[src/rtl/bus_read_sequencer.sv]
// Read controller for the shared tri-state bus: one select low for SettleCycles ticks, capture, then TurnaroundCycles ticks all-high.
// Latency SettleCycles+TurnaroundCycles Tick-edges per read; req is ignored (not queued) whenever req_ready is low.
module bus_read_sequencer #(
    parameter int NrOfBits         = 32,
    parameter int NrOfSources      = 4,
    parameter int SelWidth         = 4,
    parameter int SettleCycles     = 1,
    parameter int TurnaroundCycles = 1
) (
    input  logic                   Clock,
    input  logic                   Reset,
    input  logic                   Tick,
    input  logic                   req,
    input  logic [SelWidth-1:0]    req_sel,
    output logic                   req_ready,
    input  logic [NrOfBits-1:0]    bus_in,
    output logic [NrOfSources-1:0] cs_n,
    output logic [NrOfBits-1:0]    rd_data,
    output logic                   rd_valid,
    output logic                   rd_err,
    output logic                   busy
);

    typedef enum logic [1:0] {
        IDLE    = 2'd0,
        SELECT  = 2'd1,
        RELEASE = 2'd2
    } state_t;

    localparam logic [3:0] SETTLE_INIT = 4'(SettleCycles - 1);
    localparam logic [3:0] TURN_INIT   = 4'(TurnaroundCycles - 1);

    state_t                 state_q, state_d;
    logic [3:0]             cnt_q, cnt_d;
    logic [NrOfSources-1:0] cs_n_d;
    logic [NrOfBits-1:0]    rd_data_d;
    logic                   rd_valid_d;
    logic                   rd_err_d;
    logic [NrOfSources-1:0] sel_onehot;
    logic                   sel_ok;

    // Decoding against the real source list doubles as the range check.
    always_comb begin
        sel_onehot = '0;
        sel_ok     = 1'b0;
        for (int i = 0; i < NrOfSources; i++) begin
            if (req_sel == SelWidth'(i)) begin
                sel_onehot[i] = 1'b1;
                sel_ok        = 1'b1;
            end
        end
    end

    always_comb begin
        state_d    = state_q;
        cnt_d      = cnt_q;
        cs_n_d     = cs_n;
        rd_data_d  = rd_data;
        rd_valid_d = 1'b0;
        rd_err_d   = 1'b0;
        if (Tick) begin
            case (state_q)
                IDLE: begin
                    if (req) begin
                        if (sel_ok) begin
                            cs_n_d  = ~sel_onehot;
                            cnt_d   = SETTLE_INIT;
                            state_d = SELECT;
                        end else begin
                            rd_err_d = 1'b1;
                        end
                    end
                end
                SELECT: begin
                    if (cnt_q != 4'd0) begin
                        cnt_d = cnt_q - 4'd1;
                    end else begin
                        rd_data_d  = bus_in;
                        rd_valid_d = 1'b1;
                        cs_n_d     = '1;
                        if (TurnaroundCycles > 0) begin
                            cnt_d   = TURN_INIT;
                            state_d = RELEASE;
                        end else begin
                            cnt_d   = 4'd0;
                            state_d = IDLE;
                        end
                    end
                end
                RELEASE: begin
                    if (cnt_q != 4'd0) begin
                        cnt_d = cnt_q - 4'd1;
                    end else begin
                        state_d = IDLE;
                    end
                end
                default: begin
                    cs_n_d  = '1;
                    cnt_d   = 4'd0;
                    state_d = IDLE;
                end
            endcase
        end
    end

    // Async reset on the select flops releases the bus the moment Reset rises.
    always_ff @(posedge Clock or posedge Reset) begin
        if (Reset) begin
            state_q  <= IDLE;
            cnt_q    <= 4'd0;
            cs_n     <= '1;
            rd_data  <= '0;
            rd_valid <= 1'b0;
            rd_err   <= 1'b0;
        end else begin
            state_q  <= state_d;
            cnt_q    <= cnt_d;
            cs_n     <= cs_n_d;
            rd_data  <= rd_data_d;
            rd_valid <= rd_valid_d;
            rd_err   <= rd_err_d;
        end
    end

    assign req_ready = (state_q == IDLE);
    assign busy      = ~req_ready;

endmodule
[config.mk]
export PLATFORM = asap7
export DESIGN_NAME = bus_read_sequencer
export DESIGN_NICKNAME = d
export VERILOG_FILES = /design/src/rtl/bus_read_sequencer.sv
export SDC_FILE = /design/constraint.sdc
export NUM_CORES = 1
export LEC_CHECK = 0
export BUFFER_PORTS_ARGS = -buffer_cell BUFx2_ASAP7_75t_R
export CORE_MARGIN = 3
export CORE_UTILIZATION = 57
export CORNER = WC
export CTS_BUF_LIST = BUFx4_ASAP7_75t_R BUFx8_ASAP7_75t_R
export DETAILED_ROUTE_END_ITERATION = 16
export GPL_ROUTABILITY_DRIVEN = 1
export PLACE_DENSITY = 0.93
export SLEW_MARGIN = 0
export SYNTH_ARGS = -nofsm -noshare
export SYNTH_HDL_FRONTEND = slang
export SYNTH_SLANG_ARGS = --single-unit
[constraint.sdc]
# times in ps, capacitances in fF
create_clock -name Clock -period 900 [get_ports Clock]
set_clock_uncertainty 20 [all_clocks]
set_input_delay 0 -clock Clock [delete_from_list [all_inputs] [get_ports Clock]]
set_output_delay 0 -clock Clock [all_outputs]
set_load 0.5 [all_outputs]
==> impl_metrics.toml, run 1 <==
[yosys]
ys_seq_area_share_pct = 55.8
syn_area_sq_um = 29.9
syn_area_per_cell_sq_um = 0.149
synth_cell_types = 28
synth_comb_area_leader = "compound AO/OA/AOI/OAI gates"
synth_adder_area_share_pct = 0
synthSimpleGateAreaFrac_pct = 16.2
synth_warnings = 1
postSynthCellCount = 200
synthXorXnorAreaFrac_pct = 0.537
synth_compound_area_share_pct = 17.3
ys_seq_elements = 44

[clocking]
numCtsBuffers = 5
postCtsSetupRepairBufs = 0
root_buffer = "BUFx4"
clock_sinks = 44
cts.path.max_buffers = 2
h-tree-depth = 2

[place]
globalplace.congestion = 0.530
io_buffers = 79
dp_hpwl_um = 608
post_dp_cell_area_sq_um = 38.2
placedCellCount = 366

[die]
die_w_um = 13.2
start_util_pct = 61.6
io_pins = 80
die_h_um = 13.2
rows = 25

[run_status]
outcome = "did not finish"
error = "[ERROR DPL-0033] detailed placement checks failed during check placement."
haltStage = "5_1_grt"

[global_routing]
grt_max_degree = 35
## stage by stage
step / setup WS (ps) / hold slack, ps
global placement: 417 / 4.80
CTS: 380 / -65.2
floorplan: 507 / -27.4
detailed placement: 411 / 4.88
## synth_stat cells, drive strengths merged
master / instances / area share, %
OAI21: 2 / 0.78
OA21: 34 / 12
OR4: 1 / 0.34
AND4: 3 / 1.1
OA211: 1 / 0.39
AO22: 1 / 0.44
AND3: 4 / 1.2
OR2: 32 / 9.4
BUF: 7 / 2.8
INV: 47 / 7.2
AOI22: 5 / 2.4
NAND2: 4 / 1.6
AO21: 4 / 1.2
OR3: 1 / 0.29
NOR3: 1 / 0.54
XNOR2: 1 / 0.54
NOR2: 4 / 1.2
AND2: 2 / 0.59
AO221: 1 / 0.49
TIEHI: 1 / 0.15
DFFASRHQN: 44 / 56
## repair_timing
| action | 4_1_cts |
|---|---|
| endpoints found under the hold margin | 67 |
| hold buffers | 103 |
| gates resized for setup | 0 |
## cell families after synthesis
| group | Yosys count |
|---|---|
| AND/OR/NAND/NOR | 52 |
| buffers and inverters | 54 |
| other | 1 |
| XOR/XNOR | 1 |
| AO/OA/AOI/OAI | 48 |
| flip-flops | 44 |
==> run 2: changes to the inputs <==
CORE_UTILIZATION = 40   (was 57)
CTS_BUF_LIST = not set   (was BUFx4_ASAP7_75t_R BUFx8_ASAP7_75t_R)
PLACE_DENSITY = not set   (was 0.93)
PLACE_DENSITY_LB_ADDON = 0.15   (was not set)
==> run 2 against run 1 <==
Net effect: the run now ends clean; synthesized cell count is the same; area after synthesis unchanged.
==> impl_metrics.toml, run 2 <==
[critical_path]
end_kind = "register"
cp_num_buf_inv = 3
crit_slowest_cell = "DFFASRHQNx1"
start_kind = "register"
cpPeakStageDelay_ps = 146
rrSetupSlack_ps = 364
cp_max_fo = 34
worstSetupPathType = "register to register"
cp_top_family = "simple AND/OR/NAND/NOR gates"
cp.required_ps = 936
critPathArrivalTime_ps = 573
crit_chain = "INVx3 > AND3x2 > NAND2x2 > INVx5 > OR2x2 > OA21x2 > BUFx2"

[yosys]
yosysTopAreaCell = "DFFASRHQNx1"
synth_cell_types = 28
syn_area_sq_um = 29.9
synth_warnings = 1
ys_seq_area_share_pct = 55.8
ys_async_sr_fraction_pct = 100
synthTopCellsByArea = "DFFASRHQNx1 56%, OA21x2 12%, OR2x2 9.4%"
synth_top_area_share_pct = 55.8
yosysMostFrequentCell = "INVx1"
syn_area_per_cell_sq_um = 0.149
postSynthCellCount = 200
synthTopCellsByCount = "45 x INVx1, 44 x DFFASRHQNx1, 34 x OA21x2, 32 x OR2x2, 5 x AOI22x1"
synth-main-ff-cell = "DFFASRHQNx1"
ys_seq_elements = 44

[timing]
min_period_ps = 536
finalHoldViolations = 0
rsz0062_at_grt = "false"
setup_tns_ps = 0
fin_ws_ps = 364
worstMarginPinSlew_ps = 205
slew_headroom_pct = 35.9
drv_slew = 0
fmax_mhz = 1870
setup_viol = 0
post-route-period-util_pct = 59.6
whs_ps = 3.23

[clocking]
clock_sinks = 44
h-tree-depth = 2
cts_tree = "built"
postCtsSetupRepairBufs = 0
root_buffer = "BUFx2"
clk_latency_ps = 82
clk_pin_slew_worst_paths_ps = 62
numCtsBuffers = 5
cts.path.max_buffers = 2

[power_and_ir_drop]
power_leakage_nw = 503
p_per_area_nw_per_um2 = 4890
power_frac_clock_pct = 9.6
p_seq_share_pct = 33.9
p_total_w = 0.000247
comb_power_share_pct = 56.5
p_int_w = 0.000170
ir_drop_mv = 1.15
p_sw_w = 0.0000763
p_sw_share_pct = 30.9

[place]
dp_hpwl_um = 604
globalplace.congestion = 0.508
place_ws_ps = 403
io_buffers = 79

[global_routing]
grt_use_total_pct = 4.76
grt_remaining_overflow = 0
grt_pass1_vias = 2557
grt_pass1_wl_um = 1300
grt_max_degree = 35

[route]
vias = 2794
ant_nets = 0
vias_per_cell = 5.18
wire_per_inst_um = 1.68
drc = 0
drtPass1Iterations = 2
wl_um = 903
drt_iter0_markers = 62

[finish]
mostFrequentLayoutCells = "238 x BUFx2, 44 x INVx1, 44 x DFFASRHQNx1, 44 x TIEHIx1, 34 x OA21x2"
fin_util_pct = 70.2
largest_reg_flops = 32
drive_gt1_share_pct = 66.7
top_regs = "rd_data x32, cnt_q x4, cs_n x4"
area_growth_pct = 68.8
n_antenna_cell = 0
final_nets = 516
mostFrequentLayoutCell = "BUFx2"
max_flop_register = "rd_data"

[die]
dieArea_sq_um = 214
die_w_um = 14.6
start_util_pct = 41.6
coreArea_sq_um = 71.9
io_pins = 80
die_h_um = 14.6
rows = 31

[min_path]
min_path_type = "input pin to register"

[run_status]
outcome = "completed"

[job]
cap_viol_max_count = 0
[run 2: repair_timing]
item	4_1_cts	5_1_grt
resized for setup	0	0
endpoints found under the setup margin	0	0
hold endpoints to repair	62	43
hold buffers	101	52
[run 2: area by class of cell]
cell class | count | area, sq um
clock buffers | 6 | 0.539
multi-input cells | 101 | 10.2
repair buffers | 233 | 17.0
inverters | 47 | 2.16
clock inverters | 2 | 0.175
flip-flops and latches | 44 | 16.7
tie cells | 44 | 1.92
well taps | 62 | 1.81
fillers | 404 | 21.4
[run 2: power groups by stage]
stage                     Clock [W]  Sequential (W)  Combinational (W)
after floorplan                   0       0.0000843          0.0000813
after global placement            0       0.0000851           0.000110
after detailed placement          0       0.0000851           0.000111
after CTS                 0.0000242       0.0000837           0.000135
after global routing      0.0000249       0.0000849           0.000149
final                     0.0000236       0.0000836           0.000140
[run 2: cells by family after synthesis]
group | share of synthesized area [%]
other | 0.146
AO/OA/AOI/OAI | 17.3
buffers and inverters | 10.0
flip-flops | 55.8
XOR/XNOR | 0.537
AND/OR/NAND/NOR | 16.2
[run 2: stage by stage]
| stage | instances | area [sq um] |
|---|---|---|
| 2_1_floorplan | 243 | 31.8 |
| 3_3_place_gp | 378 | 38.6 |
| 3_5_place_dp | 378 | 38.6 |
| 4_1_cts | 487 | 46.6 |
| 5_1_grt | 539 | 50.4 |
| 6_report | 539 | 50.4 |
[run 2: worst paths after layout]
kind / startpoint / end / depth (start not counted)
worst max-delay path: state_q[0] / rd_data[18] / 7
worst min-delay path: req / cnt_q[0] / 5
worst max register to register: state_q[0] / rd_data[18] / 7
worst min register to register: cs_n[0] / cs_n[0] / 1
max in group asynchronous: Reset / cs_n[2] / 6
min in group asynchronous: Reset / rd_data[25] / 6
[run 2: layer usage]
| metal | share of wire, % | vias to the layer above | routed length, um | track usage [%] |
|---|---|---|---|---|
| M1 | - | 1123 | - | - |
| M3 | 47 | 149 | 427 | 9.35 |
| M7 | 0 | - | 0 | 0 |
| M5 | 6.8 | 0 | 61 | 1.72 |
| M2 | 32 | 1478 | 290 | 8.65 |
| M6 | 0 | 0 | 0 | 0 |
| M4 | 14 | 44 | 122 | 3.67 |
[run 2: worst min-delay path, cell delays in order]
cell     delay (ps)
BUFx2            19
BUFx2            25
AND2x2           31
AOI22x1          27
AO21x1           37
Note: power is estimated with default switching activity, not from simulation.
==> run 3: changes to the inputs <==
clock period = 460 ps   (was 900 ps; I/O delays follow)
==> run 3 against run 2 <==
Net effect: worst setup slack worse by 350 ps; register-to-register slack worse by 350 ps; routed wire length is 1.0% lower; maximum frequency is 20% higher; combinational power is 98% higher; cell count is 0.74% lower; non-clock buffer count is 2 lower; global-route usage is 0.15 points lower; via count is 0.86% lower; sequential power is 94% higher; first-iteration DRC count is 13% higher; largest cell class unchanged; count of clock-buffer cells in the layout is 1 lower.
==> impl_metrics.toml, run 3 (synthesized netlist as in run 2, its figures left out) <==
[place]
dp_hpwl_um = 587
io_buffers = 79
globalplace.congestion = 0.516

[global_routing]
grt_remaining_overflow = 0
grt_pass1_wl_um = 1260
grt_use_total_pct = 4.61
grt_pass1_vias = 2504
grt_max_degree = 35

[finish]
final_nets = 514
fin_util_pct = 69.6
fillers = 389
top_regs = "rd_data x32, cnt_q x4, cs_n x4"
mostFrequentLayoutCells = "235 x BUFx2, 44 x INVx1, 44 x DFFASRHQNx1, 44 x TIEHIx1, 34 x OA21x2"
area_growth_pct = 67.4
drive_gt1_share_pct = 66.4
mostFrequentLayoutCell = "BUFx2"
max_flop_register = "rd_data"
n_antenna_cell = 0
largest_reg_flops = 32

[die]
coreArea_sq_um = 71.9
start_util_pct = 41.6
die_h_um = 14.6
rows = 31
dieArea_sq_um = 214
io_pins = 80
die_w_um = 14.6

[clocking]
cts-resized-gates = 0
clk_pin_slew_worst_paths_ps = 59
h-tree-depth = 2
cts.path.max_buffers = 2
clock_sinks = 44
root_buffer = "BUFx2"
clk_latency_ps = 80
cts_tree = "built"
numCtsBuffers = 5

[critical_path]
cp.required_ps = 494
start_kind = "register"
worstSetupPathType = "register to register"
crit_start = "cnt_q[1]"
end_kind = "register"
cp_max_fo = 34
timing.rr.start = "cnt_q[1]"
rrSetupSlack_ps = 14
critPathArrivalTime_ps = 481

[timing]
setup_viol = 0
drv_slew = 0
fmax_mhz = 2240
min_period_ps = 446
slew_headroom_pct = 24.0
post-route-period-util_pct = 97.0
finalHoldViolations = 0
setup_tns_ps = 0
rsz0062_at_grt = "false"
whs_ps = 1.48
worstMarginPinSlew_ps = 243

[route]
vias_per_cell = 5.18
drc = 0
wl_um = 894
vias = 2770
drt_iter0_markers = 70
wire_per_inst_um = 1.67
ant_nets = 0
drtPass1Iterations = 2

[power_and_ir_drop]
power_leakage_nw = 498
ir_drop_mv = 2.26
p_per_area_nw_per_um2 = 9500

[min_path]
min_path_type = "input pin to async pin"

[job]
cap_viol_max_count = 0

[run_status]
outcome = "completed"
-- run 3: critical path: stages (launching register included) --
cell and delay (ps):
DFFASRHQNx1 113, AND4x2 81, NAND2x2 40, INVx5 49, OR2x2 47, OA21x2 31
BUFx2 26
-- run 3: layer usage --
layer  up-vias  routed length, um  share of wire [%]  track usage (%)
M5           0                 60                6.7             1.74
M3         142                409                 46             8.75
M7           -                  0                  0                0
M4          46                121                 14             3.56
M2        1465                302                 34             8.64
M6           0                  0                  0                0
M1        1117                  -                  -                -
-- run 3: report_power, final --
part	switching [W]	total (W)	internal, W
logic	0.000106	0.000277	0.000171
registers	0.0000148	0.000162	0.000147
clock network	0.0000269	0.0000365	0.00000956
total	0.000147	0.000475	0.000327
-- run 3: path summary, 6_finish.rpt --
check / to / cells after the start
min in group Clock: cnt_q[0] / 5
worst min register to register: cs_n[0] / 1
worst max-delay path: rd_data[22] / 6
worst max register to register: rd_data[22] / 6
worst min-delay path: rd_data[2] / 4
max in group asynchronous: rd_data[19] / 5
-- run 3: area by class of cell --
| class | count | area (sq um) | area share [%] |
|---|---|---|---|
| sequential | 44 | 16.7 | 33.3 |
| clock buffer | 5 | 0.365 | 0.729 |
| timing repair buffer | 231 | 16.9 | 33.7 |
| clock inverter | 1 | 0.0729 | 0.146 |
| tap | 62 | 1.81 | 3.61 |
| multi-input combinational | 101 | 10.2 | 20.3 |
| tie | 44 | 1.92 | 3.85 |
| inverter | 47 | 2.16 | 4.31 |
-- run 3: per-stage QoR --
stage	power (W)	worst slack, ps	cell area [sq um]	cells
after floorplan	0.000324	66.6	31.8	243
after CTS	0.000469	10.4	46.7	489
after detailed placement	0.000384	43.9	38.7	380
final	0.000475	13.6	50.0	535
after global placement	0.000382	48.1	38.7	380
after global routing	0.000498	7.07	50.0	535
-- run 3: repair_timing --
action                     CTS  global route
hold buffers               103            44
hold endpoints to repair    76            74
setup buffers                0             2
setup endpoints to repair    0            25
==> run 4: changes to the inputs <==
MAX_ROUTING_LAYER = M5   (was not set)
RECOVER_POWER = 25   (was not set)
==> run 4 against run 3 <==
Net effect: the flow now finishes with violations (hold timing, slew limit); via count about the same; non-clock buffer count increased by 5; die area unchanged; design area increased by 1.5%; register-to-register slack about the same; count of clock-buffer cells in the layout increased by 2; largest power group unchanged.
==> impl_metrics.toml, run 4 (synthesized netlist as in run 2, its figures left out) <==
[run_status]
outcome = "finished with violations"
violations = "hold timing, slew limit"

[clocking]
cts.path.max_buffers = 2
clk_latency_ps = 83
numCtsBuffers = 5
postCtsSetupRepairBufs = 0
h-tree-depth = 2
clock_sinks = 44
root_buffer = "BUFx2"
cts_tree = "built"
clk_pin_slew_worst_paths_ps = 62

[global_routing]
use_m2_pct = 9.14
grt_pass1_wl_um = 1240
grt_pass1_vias = 2456
grt_use_total_pct = 5.93
grt_remaining_overflow = 0
m3_usage_pct = 8.43
grt_max_degree = 35
busiest_layer = "M2"
m4_usage_pct = 2.95

[critical_path]
cp.required_ps = 497
cp_max_fo = 17
crit_slowest_cell = "DFFASRHQNx1"
cp_top_family = "flip-flops"
critPathArrivalTime_ps = 483
cp_num_buf_inv = 3
end_kind = "register"
rrSetupSlack_ps = 14
start_kind = "register"
crit_chain = "INVx3 > AND3x2 > NAND2x2 > INVx4 > OR2x2 > OA21x2 > BUFx2"
worstSetupPathType = "register to register"
rr_endpoint = "rd_data[5]"
cpPeakStageDelay_ps = 135
reg2reg_depth = 7
timing.rr.start = "state_q[0]"

[route]
wl_m4_um = 105
ant_nets = 0
drtPass1Iterations = 2
drc = 0
wl_um = 898
m2Wirelength_um = 324
vias_per_cell = 5.10
vias = 2769
drt_iter0_markers = 51
wire_per_inst_um = 1.65
wl_m3_um = 424

[place]
globalplace.congestion = 0.552
io_buffers = 79
placedCellCount = 380
dp_hpwl_um = 593
place_ws_ps = 44.7

[finish]
n_antenna_cell = 0
instances_no_fill = 543
fillers = 391
mostFrequentLayoutCell = "BUFx2"
largest_reg_flops = 32
top_regs = "rd_data x32, cnt_q x4, cs_n x4"
max_flop_register = "rd_data"
final_nets = 520
mostFrequentLayoutCells = "241 x BUFx2, 45 x INVx1, 44 x DFFASRHQNx1, 44 x TIEHIx1, 34 x OA21x2"
area_growth_pct = 69.9
drive_gt1_share_pct = 66.7

[die]
dieArea_sq_um = 214
rows = 31
io_pins = 80
die_h_um = 14.6
coreArea_sq_um = 71.9
start_util_pct = 41.6
die_w_um = 14.6

[min_path]
hold_path_depth = 5
whs_endpoint = "cnt_q[0]"
min_path_type = "input pin to register"
min-delay-start = "req_sel[3]"

[timing]
worstMarginPinSlew_ps = 379
drv_slew = 28
fin_ws_ps = 14.3
setup_tns_ps = 0
slew_headroom_pct = -18.4
post-route-period-util_pct = 96.9
whs_ps = -0.244
rsz0062_at_grt = "false"
fmax_mhz = 2240
setup_viol = 0
finalHoldViolations = 1
min_period_ps = 446

[power_and_ir_drop]
ir_drop_mv = 2.86
p_per_area_nw_per_um2 = 9550
power_leakage_nw = 511

[job]
cap_viol_max_count = 0
-- run 4: cell types whose count changed in the layout (fill, tap and decap cells not counted), sizes merged --
cell | previous run | this run
BUF | 236 | 243
INV | 48 | 49
-- run 4: power breakdown --
part	switching (W)	internal [W]	total (W)
sequential	0.0000158	0.000147	0.000163
combinational	0.000104	0.000171	0.000275
clock	0.0000289	0.0000170	0.0000459
-- run 4: stage by stage --
| step | cell area [sq um] | hold WS (ps) | utilization, % | total power (W) |
|---|---|---|---|---|
| after floorplan | 31.8 | -27.4 | - | 0.000324 |
| after global placement | 38.7 | 5.63 | 53.9 | 0.000382 |
| after detailed placement | 38.7 | 4.76 | 53.9 | 0.000384 |
| after CTS | 46.9 | -72.7 | 65.3 | 0.000478 |
| after global routing | 50.8 | -0.433 | 70.6 | 0.000507 |
| final | 50.8 | -0.244 | 70.6 | 0.000485 |
-- run 4: cell type report --
type                       instances  area (sq um)  area share, %
timing repair buffer             236          17.2           34.0
tie                               44          1.92           3.79
multi-input combinational        101          10.2           20.0
clock buffer                       7         0.612           1.21
sequential                        44          16.7           32.9
inverter                          47          2.16           4.25
clock inverter                     1        0.0875          0.172
tap                               62          1.81           3.56
timing repair inverter             1        0.0875          0.172
-- run 4: worst max path at each step --
stage	cells after the start	startpoint	slack [ps]	to
floorplan	7	state_q[0]	67	rd_data[0]
global route	7	state_q[0]	2	rd_data[5]
detailed placement	6	state_q[0]	45	rd_data[21]
global placement	6	state_q[0]	48	rd_data[22]
finish	7	state_q[0]	14	rd_data[5]
CTS	7	state_q[0]	10	rd_data[21]
-- run 4: worst min-delay path, cell delays in order --
cell     delay [ps]
BUFx2            23
BUFx2            28
NOR2x1           21
AOI22x1          29
AO21x1           36
-- run 4: per-layer routing --
layer	vias to the layer above	part of all wire, %
M1	1131	-
M2	1453	36
M3	141	47
M4	44	12
M5	0	4.8
M6	0	0
M7	-	0
-- run 4: what timing repair did --
action / in CTS / in global routing
hold buffers: 103 / 51
hold endpoints to repair: 76 / 76
setup endpoints to repair: 0 / 28
resized for setup: 0 / 2
